[config.mk]
export PLATFORM = asap7
export DESIGN_NAME = countdown_ctrl
export DESIGN_NICKNAME = d
export VERILOG_FILES = /design/src/rtl/countdown_ctrl.sv
export SDC_FILE = /design/constraint.sdc
export NUM_CORES = 1
export LEC_CHECK = 0
export ABC_AREA = 1
export BUFFER_PORTS_ARGS = -buffer_cell BUFx4_ASAP7_75t_R
export CORE_MARGIN = 1.5
export CORE_UTILIZATION = 62
export CORNER = TC
export DETAILED_ROUTE_END_ITERATION = 7
export PLACE_DENSITY = 0.8
export REMOVE_ABC_BUFFERS = 1
export SLEW_MARGIN = 20
export SYNTH_ARGS = -nofsm -noshare
export SYNTH_HDL_FRONTEND = slang
export SYNTH_SLANG_ARGS = --single-unit
[constraint.sdc]
# times in ps, capacitances in fF
create_clock -name clk -period 530 [get_ports clk]
set_clock_uncertainty 10 [all_clocks]
set_input_delay 53 -clock clk [delete_from_list [all_inputs] [get_ports clk]]
set_output_delay 53 -clock clk [all_outputs]
set_load 1 [all_outputs]
[src/rtl/countdown_ctrl.sv]
// Countdown-timer controller: button edits of a BCD mm:ss value, 1 Hz countdown,
// alarm at 00:00 and restore of the programmed preset.
module countdown_ctrl #(
    parameter int MAX_MIN    = 59,
    parameter int ALARM_SECS = 10
) (
    input  logic       clk,
    input  logic       reset,
    input  logic       tick_1hz,
    input  logic       btn_up,
    input  logic       btn_down,
    input  logic       btn_left,
    input  logic       btn_right,
    input  logic       btn_center,
    output logic [7:0] min_bcd,
    output logic [7:0] sec_bcd,
    output logic [2:0] state,
    output logic       edit_sec,
    output logic       blink,
    output logic       alarm
);

    typedef enum logic [2:0] {
        IDLE    = 3'd0,
        SET_MIN = 3'd1,
        SET_SEC = 3'd2,
        RUN     = 3'd3,
        PAUSE   = 3'd4,
        ALARM   = 3'd5
    } state_t;

    localparam int          CW          = $clog2(ALARM_SECS + 1);
    localparam logic [7:0]  MAX_MIN_BCD = {4'(MAX_MIN / 10), 4'(MAX_MIN % 10)};
    localparam logic [7:0]  MAX_SEC_BCD = 8'h59;
    localparam logic [CW-1:0] ALARM_LAST = CW'(ALARM_SECS - 1);

    state_t          cur_state;
    state_t          next_state;
    logic [4:0]      btn_now;
    logic [4:0]      btn_q;
    logic [4:0]      press;
    logic            ev_center;
    logic            ev_left;
    logic            ev_right;
    logic            ev_up;
    logic            ev_down;
    logic            ev_tick;
    logic [7:0]      preset_min;
    logic [7:0]      preset_sec;
    logic [CW-1:0]   alarm_cnt;
    logic [7:0]      run_min;
    logic [7:0]      run_sec;
    logic            run_zero;
    logic            time_zero;
    logic            alarm_done;
    logic [7:0]      nxt_min;
    logic [7:0]      nxt_sec;
    logic [7:0]      nxt_preset_min;
    logic [7:0]      nxt_preset_sec;
    logic [CW-1:0]   nxt_cnt;
    logic            nxt_edit;
    logic            nxt_blink;
    logic            nxt_alarm;

    function automatic logic [7:0] bcd_inc(input logic [7:0] v, input logic [7:0] top);
        if (v == top)
            return 8'h00;
        else if (v[3:0] == 4'd9)
            return {v[7:4] + 4'd1, 4'd0};
        else
            return {v[7:4], v[3:0] + 4'd1};
    endfunction

    function automatic logic [7:0] bcd_dec(input logic [7:0] v, input logic [7:0] top);
        if (v == 8'h00)
            return top;
        else if (v[3:0] == 4'd0)
            return {v[7:4] - 4'd1, 4'd9};
        else
            return {v[7:4], v[3:0] - 4'd1};
    endfunction

    assign btn_now = {btn_center, btn_left, btn_right, btn_up, btn_down};
    assign press   = btn_now & ~btn_q;

    // Only the highest-priority event of a cycle survives; the rest are dropped.
    assign ev_center = press[4];
    assign ev_left   = ~press[4] & press[3];
    assign ev_right  = ~press[4] & ~press[3] & press[2];
    assign ev_up     = ~(|press[4:2]) & press[1];
    assign ev_down   = ~(|press[4:1]) & press[0];
    assign ev_tick   = ~(|press) & tick_1hz;

    always_comb begin
        run_min = min_bcd;
        run_sec = bcd_dec(sec_bcd, MAX_SEC_BCD);
        if (sec_bcd == 8'h00)
            run_min = bcd_dec(min_bcd, MAX_MIN_BCD);
    end

    assign run_zero   = (run_min == 8'h00) && (run_sec == 8'h00);
    assign time_zero  = (min_bcd == 8'h00) && (sec_bcd == 8'h00);
    assign alarm_done = ev_tick && (alarm_cnt == ALARM_LAST);
    assign state      = cur_state;

    always_ff @(posedge clk or negedge reset) begin
        if (!reset)
            cur_state <= IDLE;
        else
            cur_state <= next_state;
    end

    always_comb begin
        next_state = cur_state;
        case (cur_state)
            IDLE: begin
                if (ev_center)
                    next_state = SET_MIN;
            end
            SET_MIN, SET_SEC: begin
                if (ev_center && !time_zero)
                    next_state = RUN;
                else if (ev_left)
                    next_state = SET_MIN;
                else if (ev_right)
                    next_state = SET_SEC;
            end
            RUN: begin
                if (ev_center)
                    next_state = PAUSE;
                else if (ev_tick && run_zero)
                    next_state = ALARM;
            end
            PAUSE: begin
                if (ev_center)
                    next_state = RUN;
                else if (ev_left)
                    next_state = SET_MIN;
                else if (ev_right)
                    next_state = SET_SEC;
            end
            ALARM: begin
                if (ev_center || alarm_done)
                    next_state = IDLE;
            end
            default: next_state = IDLE;
        endcase
    end

    always_comb begin
        nxt_min        = min_bcd;
        nxt_sec        = sec_bcd;
        nxt_preset_min = preset_min;
        nxt_preset_sec = preset_sec;
        nxt_cnt        = alarm_cnt;
        nxt_edit       = edit_sec;
        nxt_blink      = blink;
        nxt_alarm      = alarm;
        case (cur_state)
            SET_MIN: begin
                if (ev_up)
                    nxt_min = bcd_inc(min_bcd, MAX_MIN_BCD);
                else if (ev_down)
                    nxt_min = bcd_dec(min_bcd, MAX_MIN_BCD);
                else if (ev_tick)
                    nxt_blink = ~blink;
            end
            SET_SEC: begin
                if (ev_up)
                    nxt_sec = bcd_inc(sec_bcd, MAX_SEC_BCD);
                else if (ev_down)
                    nxt_sec = bcd_dec(sec_bcd, MAX_SEC_BCD);
                else if (ev_tick)
                    nxt_blink = ~blink;
            end
            RUN: begin
                if (ev_tick) begin
                    nxt_min = run_min;
                    nxt_sec = run_sec;
                end
            end
            ALARM: begin
                if (ev_tick) begin
                    nxt_cnt   = alarm_cnt + CW'(1);
                    nxt_blink = ~blink;
                end
            end
            default: ;
        endcase

        // Entry actions override the per-state updates above.
        if (next_state != cur_state) begin
            case (next_state)
                IDLE: begin
                    nxt_min   = preset_min;
                    nxt_sec   = preset_sec;
                    nxt_alarm = 1'b0;
                    nxt_blink = 1'b0;
                end
                SET_MIN: nxt_edit = 1'b0;
                SET_SEC: nxt_edit = 1'b1;
                RUN: begin
                    nxt_blink = 1'b0;
                    if (cur_state == SET_MIN || cur_state == SET_SEC) begin
                        nxt_preset_min = min_bcd;
                        nxt_preset_sec = sec_bcd;
                    end
                end
                PAUSE: nxt_blink = 1'b0;
                ALARM: begin
                    nxt_alarm = 1'b1;
                    nxt_cnt   = '0;
                end
                default: ;
            endcase
        end
    end

    always_ff @(posedge clk or negedge reset) begin
        if (!reset) begin
            btn_q      <= '0;
            min_bcd    <= 8'h00;
            sec_bcd    <= 8'h00;
            preset_min <= 8'h00;
            preset_sec <= 8'h00;
            alarm_cnt  <= '0;
            edit_sec   <= 1'b0;
            blink      <= 1'b0;
            alarm      <= 1'b0;
        end else begin
            btn_q      <= btn_now;
            min_bcd    <= nxt_min;
            sec_bcd    <= nxt_sec;
            preset_min <= nxt_preset_min;
            preset_sec <= nxt_preset_sec;
            alarm_cnt  <= nxt_cnt;
            edit_sec   <= nxt_edit;
            blink      <= nxt_blink;
            alarm      <= nxt_alarm;
        end
    end

endmodule

==> summary.md, run 1 <==
| Metric | Value |
|---|---|
| Status | `finished clean` |
| CTS tree | `done` |
| DR WL M4 | `136 um` |
| Data arrival, critical path | `531 ps` |
| RSZ-0062 raised after global routing | `no` |
| Detail Placement HPWL | `989 um` |
| Slowest cell on the critical path | `DFFASRHQNx1` |
| Port Buffers | `29` |
| Place WS | `42.1 ps` |
| Critical Path End Type | `flop` |
| Commonest non-fill, non-tap cells in the layout | `NOR2x1 (67), INVx1 (55), NAND2x1 (55)` |
| Final Max Tran Viols | `0` |
| Post_cts resized | `0` |
| CTS H-tree depth | `2` |
| Die area | `177 um2` |
| Seq pwr share | `19.3%` |
| Slew HR | `59.1%` |
| Placeable Area | `102 um2` |
| Setup TNS | `0 ps` |
| Final core occ | `70.6%` |
| Yosys cell types | `37` |
| Hold_buf cts | `9` |
| Clk sink count | `47` |
| Number of global-route vias before repair | `4364` |
| M3 WL | `684 um` |
| Flops & latches, synth | `47` |
| GP Congestion | `0.555` |
| # diodes | `0` |
| Max-cap check violation count | `0` |
| Sequential area share after synthesis | `27.1%` |
| Peak supply drop | `0.00698 V` |
| Chip Width | `13.3 um` |
| Mean Syn Cell Area | `0.127 um2` |
| DRC violations left | `0` |
| Max Root-Sink Buffers | `2` |
| Reg2reg setup slack | `31 ps` |
| Number of CTS-inserted buffers | `5` |
| RR Endpoint | `sec_bcd[7]$_DFF_PN0_` |
| WS Path Type | `reg -> reg` |
| Final Hold Vio Count | `0` |
| Top Ports | `30` |
| Post-DR vias/cell | `7.04` |
| Max stage delay on crit path | `92 ps` |
| Chip height | `13.3 um` |
| Crit path from | `sec_bcd[0]$_DFF_PN0_` |
| Yosys warns | `1` |
| Logic pwr share | `76.6%` |
| Post-DP Area | `71.0 um2` |
| Final period utilization | `94.2%` |
| P_int | `526 uW` |
| Minimum clock period | `499 ps` |
| Net Sw Frac | `53.1%` |
| Worst-Skew Late Latency | `60 ps` |
| NetSw | `596 uW` |
| Least-Margin Pin Slew | `131 ps` |
| FFs w/ async S/R, synth | `100%` |
| HP Class | `in -> async` |
| Via count | `4725` |
| First-pass GRT wire length | `2110 um` |
| Worst path required time | `562 ps` |
| Final setup violation count | `0` |
| Filler instances | `592` |
| CP cell instances | `NAND2x2 > NOR2x2 > NAND3x2 > INVx2 > NAND2x1 > NAND2x1 > NAND2x1 > NOR3x1 > AOI21x1 > NOR3x1 > NAND2x2 > BUFx6f > NOR3x1 > NOR2x1` |
| CP Max Fanout | `16` |
| Hold_ws | `8.22 ps` |
| Commonest non-fill, non-tap cell in the layout | `NOR2x1` |
| R2R depth | `14` |
| Largest net degree at the start of global routing | `48` |
| Gr usage total | `9.00%` |
| Routed WL | `1310 um` |
| Clock Power Share | `4.2%` |
| Drt first pass iters | `4` |
| Layout Nets | `605` |
| Wire length on M2 | `463 um` |
| CP startpoint kind | `flop` |
| Final WS setup | `30.8 ps` |
| Clock slew seen by the registers of the worst setup and hold paths | `46 ps` |
| Grt total ovfl | `0` |
| Leak | `0.0480 uW` |
| Synth Flop Type | `DFFASRHQNx1` |
| Area growth syn-to-layout | `10.1%` |
| Post-Syn Instances | `516` |
| Power Density | `15500 nW/um2` |
| Number of cell rows | `37` |
| Fmax | `2000 MHz` |
| Detail Route Antenna Nets | `0` |
| 1st-iter DRT viols | `92` |
| Post-synthesis cell area | `65.7 um2` |
| Final Instance Area | `72.3 um2` |
| Post-CTS setup buffer count | `0` |
| Worst reg2reg startpoint | `sec_bcd[0]$_DFF_PN0_` |
| Root Buffer | `BUFx2` |
| DR WL/cell | `1.96 um` |
| Share of cells above drive strength 1 | `26.1%` |
| Starting Density | `64.1%` |
[sequential cells by signal (all words and copies together) (netlist names)]
signal	count
preset_min	8
edit_sec	1
alarm_cnt	4
sec_bcd	8
preset_sec	8
state	3
min_bcd	8
btn_q	5
blink	1
alarm	1
[stage by stage]
| step | power (uW) | cells |
|---|---|---|
| floorplan | 923 | 533 |
| global placement | 1070 | 653 |
| detailed placement | 1080 | 653 |
| CTS | 1120 | 669 |
| global route | 1170 | 671 |
| finish | 1120 | 671 |
[synthesized netlist by cell type (12+ instances only)]
cell | instances | area, um2
DFFASRHQNx1 | 47 | 17.8
NOR3x1 | 12 | 1.92
INVx1 | 55 | 2.41
XOR2x2 | 17 | 2.73
NOR2x2 | 13 | 1.90
AND2x2 | 12 | 1.05
AO21x1 | 47 | 4.11
AOI21x1 | 35 | 4.08
NAND2x1 | 55 | 4.81
OAI21x1 | 29 | 3.38
OR3x1 | 13 | 1.14
AND3x1 | 13 | 1.14
NOR2x1 | 67 | 5.86
OA21x2 | 15 | 1.53
[how the worst max path moves through the flow]
stage	end	slack, ps	depth (start not counted)
floorplan	min_bcd[7]$_DFF_PN0_	-41	13
global placement	sec_bcd[7]$_DFF_PN0_	52	14
detailed placement	sec_bcd[4]$_DFF_PN0_	42	14
CTS	sec_bcd[4]$_DFF_PN0_	35	14
global route	sec_bcd[7]$_DFF_PN0_	13	14
finish	sec_bcd[7]$_DFF_PN0_	31	14
[critical path: cells and delay by family, from the launching register on]
family / cells / cell delay, ps
buffers and inverters: 2 / 65
and+or+nand+nor: 11 / 274
DFF: 1 / 92
AOI/OAI and AO/OA: 1 / 27
[per-layer routing]
layer | share of wire [%] | GRT usage (%) | vias up
M4 | 10 | 1.64 | 30
M5 | 2.0 | 1.71 | 0
M7 | 0 | 0 | -
M1 | - | - | 1782
M2 | 35 | 20.3 | 2590
M6 | 0 | 0 | 0
M3 | 52 | 19.7 | 323
[final cells by class]
type,count,area [um2],share of cell area [%]
clock buffers,5,0.365,0.504
clock inverters,2,0.160,0.222
inverters,67,3.24,4.48
multi-input cells,372,41.2,56.9
flip-flops and latches,47,17.8,24.6
well taps,74,2.16,2.98
tie cells,47,2.06,2.84
repair buffers,57,5.37,7.42
[logic make-up (layout without fill, tap and decap cells)]
kind of cell | count (synthesis) | in the layout | synth area share (%)
buffers and inverters | 96 | 131 | 10.2
other | 1 | 47 | 0.0666
AO/OA/AOI/OAI | 142 | 142 | 23.1
XOR/XNOR | 18 | 18 | 4.39
flip-flops | 47 | 47 | 27.1
AND/OR/NAND/NOR | 212 | 212 | 35.2
[power by group through the flow]
| stage | sequential (uW) | combinational, uW | clock [uW] |
|---|---|---|---|
| floorplan | 233 | 690 | 0 |
| global placement | 219 | 846 | 0 |
| detailed placement | 220 | 857 | 0 |
| CTS | 216 | 861 | 47.7 |
| global route | 219 | 897 | 50.6 |
| finish | 216 | 860 | 46.6 |
(Power assumes the default switching activity.)
==> run 2: changes to the inputs <==
Settings changed: CORE_UTILIZATION 62 to 35, PLACE_DENSITY 0.8 to 0.5.
==> summary.md, run 2 (synthesis results as in run 1) <==
| Metric | Value |
|---|---|
| Status | `finished clean` |
| Least-Margin Pin Slew | `126 ps` |
| WS Path Type | `reg -> reg` |
| Via count | `4695` |
| GP Congestion | `0.565` |
| CP startpoint kind | `flop` |
| Max stage delay on crit path | `97 ps` |
| Wire length on M2 | `640 um` |
| Number of CTS-inserted buffers | `5` |
| Port Buffers | `29` |
| Drt first pass iters | `3` |
| DR WL/cell | `2.12 um` |
| # diodes | `0` |
| Area growth syn-to-layout | `11.6%` |
| M3 WL | `721 um` |
| Worst path required time | `576 ps` |
| Minimum clock period | `478 ps` |
| Peak supply drop | `0.00434 V` |
| Top Ports | `30` |
| P_int | `538 uW` |
| Max-cap check violation count | `0` |
| Post-CTS setup buffer count | `0` |
| Clock Power Share | `5.2%` |
| Number of global-route vias before repair | `4360` |
| Detail Placement HPWL | `1120 um` |
| Critical Path End Type | `flop` |
| Slew HR | `60.5%` |
| Worst-Skew Late Latency | `62 ps` |
| Commonest non-fill, non-tap cell in the layout | `NOR2x1` |
| Logic pwr share | `75.4%` |
| Share of cells above drive strength 1 | `26.1%` |
| CTS H-tree depth | `2` |
| Die area | `279 um2` |
| RSZ-0062 raised after global routing | `no` |
| Routed WL | `1480 um` |
| Net Sw Frac | `52.7%` |
| 1st-iter DRT viols | `115` |
| Starting Density | `35.6%` |
| Footprint of the multi-input gates | `41.2 um2` |
| Chip height | `16.7 um` |
| First-pass GRT wire length | `2320 um` |
| Number of cell rows | `50` |
| Place WS | `58.2 ps` |
| Final Hold Vio Count | `0` |
| Setup TNS | `0 ps` |
| DR WL M4 | `94 um` |
| Final WS setup | `51.9 ps` |
| Detail Route Antenna Nets | `0` |
| Seq pwr share | `19.4%` |
| Final setup violation count | `0` |
| Placeable Area | `184 um2` |
| Clk sink count | `47` |
| Reg area | `17.8 um2` |
| Grt total ovfl | `0` |
| Power Density | `15500 nW/um2` |
| Post-DR vias/cell | `6.74` |
| DRC violations left | `0` |
| Max Root-Sink Buffers | `2` |
| Commonest non-fill, non-tap cells in the layout | `NOR2x1 (67), INVx1 (55), NAND2x1 (55)` |
| CP cell instances | `NAND2x2 > NOR2x1 > NAND2x1 > NAND2x1 > OAI21x1 > NOR2x1 > NAND2x1 > NOR2x1 > AOI21x1 > NOR3x1 > NAND2x2 > BUFx6f > INVx8 > AOI21x1 > NOR2x2` |
| Data arrival, critical path | `524 ps` |
| Final Max Tran Viols | `0` |
| Fmax | `2090 MHz` |
| CTS tree | `done` |
| NetSw | `600 uW` |
| CP Max Fanout | `16` |
| Filler instances | `974` |
| Root Buffer | `BUFx4` |
| Leak | `0.0486 uW` |
| Post_cts resized | `0` |
| Clock slew seen by the registers of the worst setup and hold paths | `29 ps` |
| Hold_buf cts | `6` |
| Layout Nets | `604` |
| Chip Width | `16.7 um` |
| HP Class | `in -> reg` |
| Final period utilization | `90.2%` |
| Gr usage total | `6.50%` |
| Slowest cell on the critical path | `DFFASRHQNx1` |
| Largest net degree at the start of global routing | `48` |
## run 2: layout make-up
cell class / count / share of cell area, %
flip-flops and latches: 47 / 24.3
multi-input cells: 372 / 56.1
inverters: 67 / 4.41
clock inverters: 2 / 0.278
well taps: 100 / 3.98
repair buffers: 56 / 7.32
clock buffers: 6 / 0.795
tie cells: 47 / 2.80
## run 2: power groups by stage
stage          clock network [uW]  registers (uW)  logic, uW
6_report                     59.4             221        858
5_1_grt                      64.5             224        902
4_1_cts                      61.5             221        864
3_5_place_dp                    0             224        861
3_3_place_gp                    0             225        856
2_1_floorplan                   0             233        690
## run 2: worst max-delay path: cells and delay by family, from the launching register on
kind	cells	cell delay, ps
and+or+nand+nor	10	221
DFF	1	97
buffers and inverters	2	58
AOI/OAI and AO/OA	3	75
## run 2: path summary, 6_finish.rpt
| kind | end | slack [ps] | depth (start not counted) | startpoint |
|---|---|---|---|---|
| max in group asynchronous | min_bcd[1]$_DFF_PN0_ | 461 | 2 | reset |
| setup reg to reg | sec_bcd[6]$_DFF_PN0_ | 52 | 15 | min_bcd[1]$_DFF_PN0_ |
| hold / removal | btn_q[4]$_DFF_PN0_ | 5 | 2 | btn_center |
| setup / recovery | sec_bcd[6]$_DFF_PN0_ | 52 | 15 | min_bcd[1]$_DFF_PN0_ |
| min in group asynchronous | btn_q[4]$_DFF_PN0_ | 14 | 2 | reset |
| hold reg to reg | alarm$_DFFE_PN0P_ | 55 | 3 | alarm$_DFFE_PN0P_ |
## run 2: stage by stage
step	total power [uW]	std cells	util, %	hold WS, ps	area (um2)
floorplan	923	533	-	21.8	64.3
global placement	1080	680	39.0	56.1	71.9
detailed placement	1090	680	39.0	56.7	71.9
CTS	1150	694	39.6	3.04	73.1
global route	1190	697	39.8	0.469	73.3
finish	1140	697	39.8	4.96	73.3
## run 2: layer usage
metal | up-vias | track usage [%] | part of all wire [%]
M1 | 1784 | - | -
M2 | 2696 | 15.7 | 43
M7 | - | 0 | 0
M5 | 0 | 1.14 | 1.5
M3 | 193 | 12.9 | 49
M6 | 0 | 0 | 0
M4 | 22 | 1.67 | 6.4
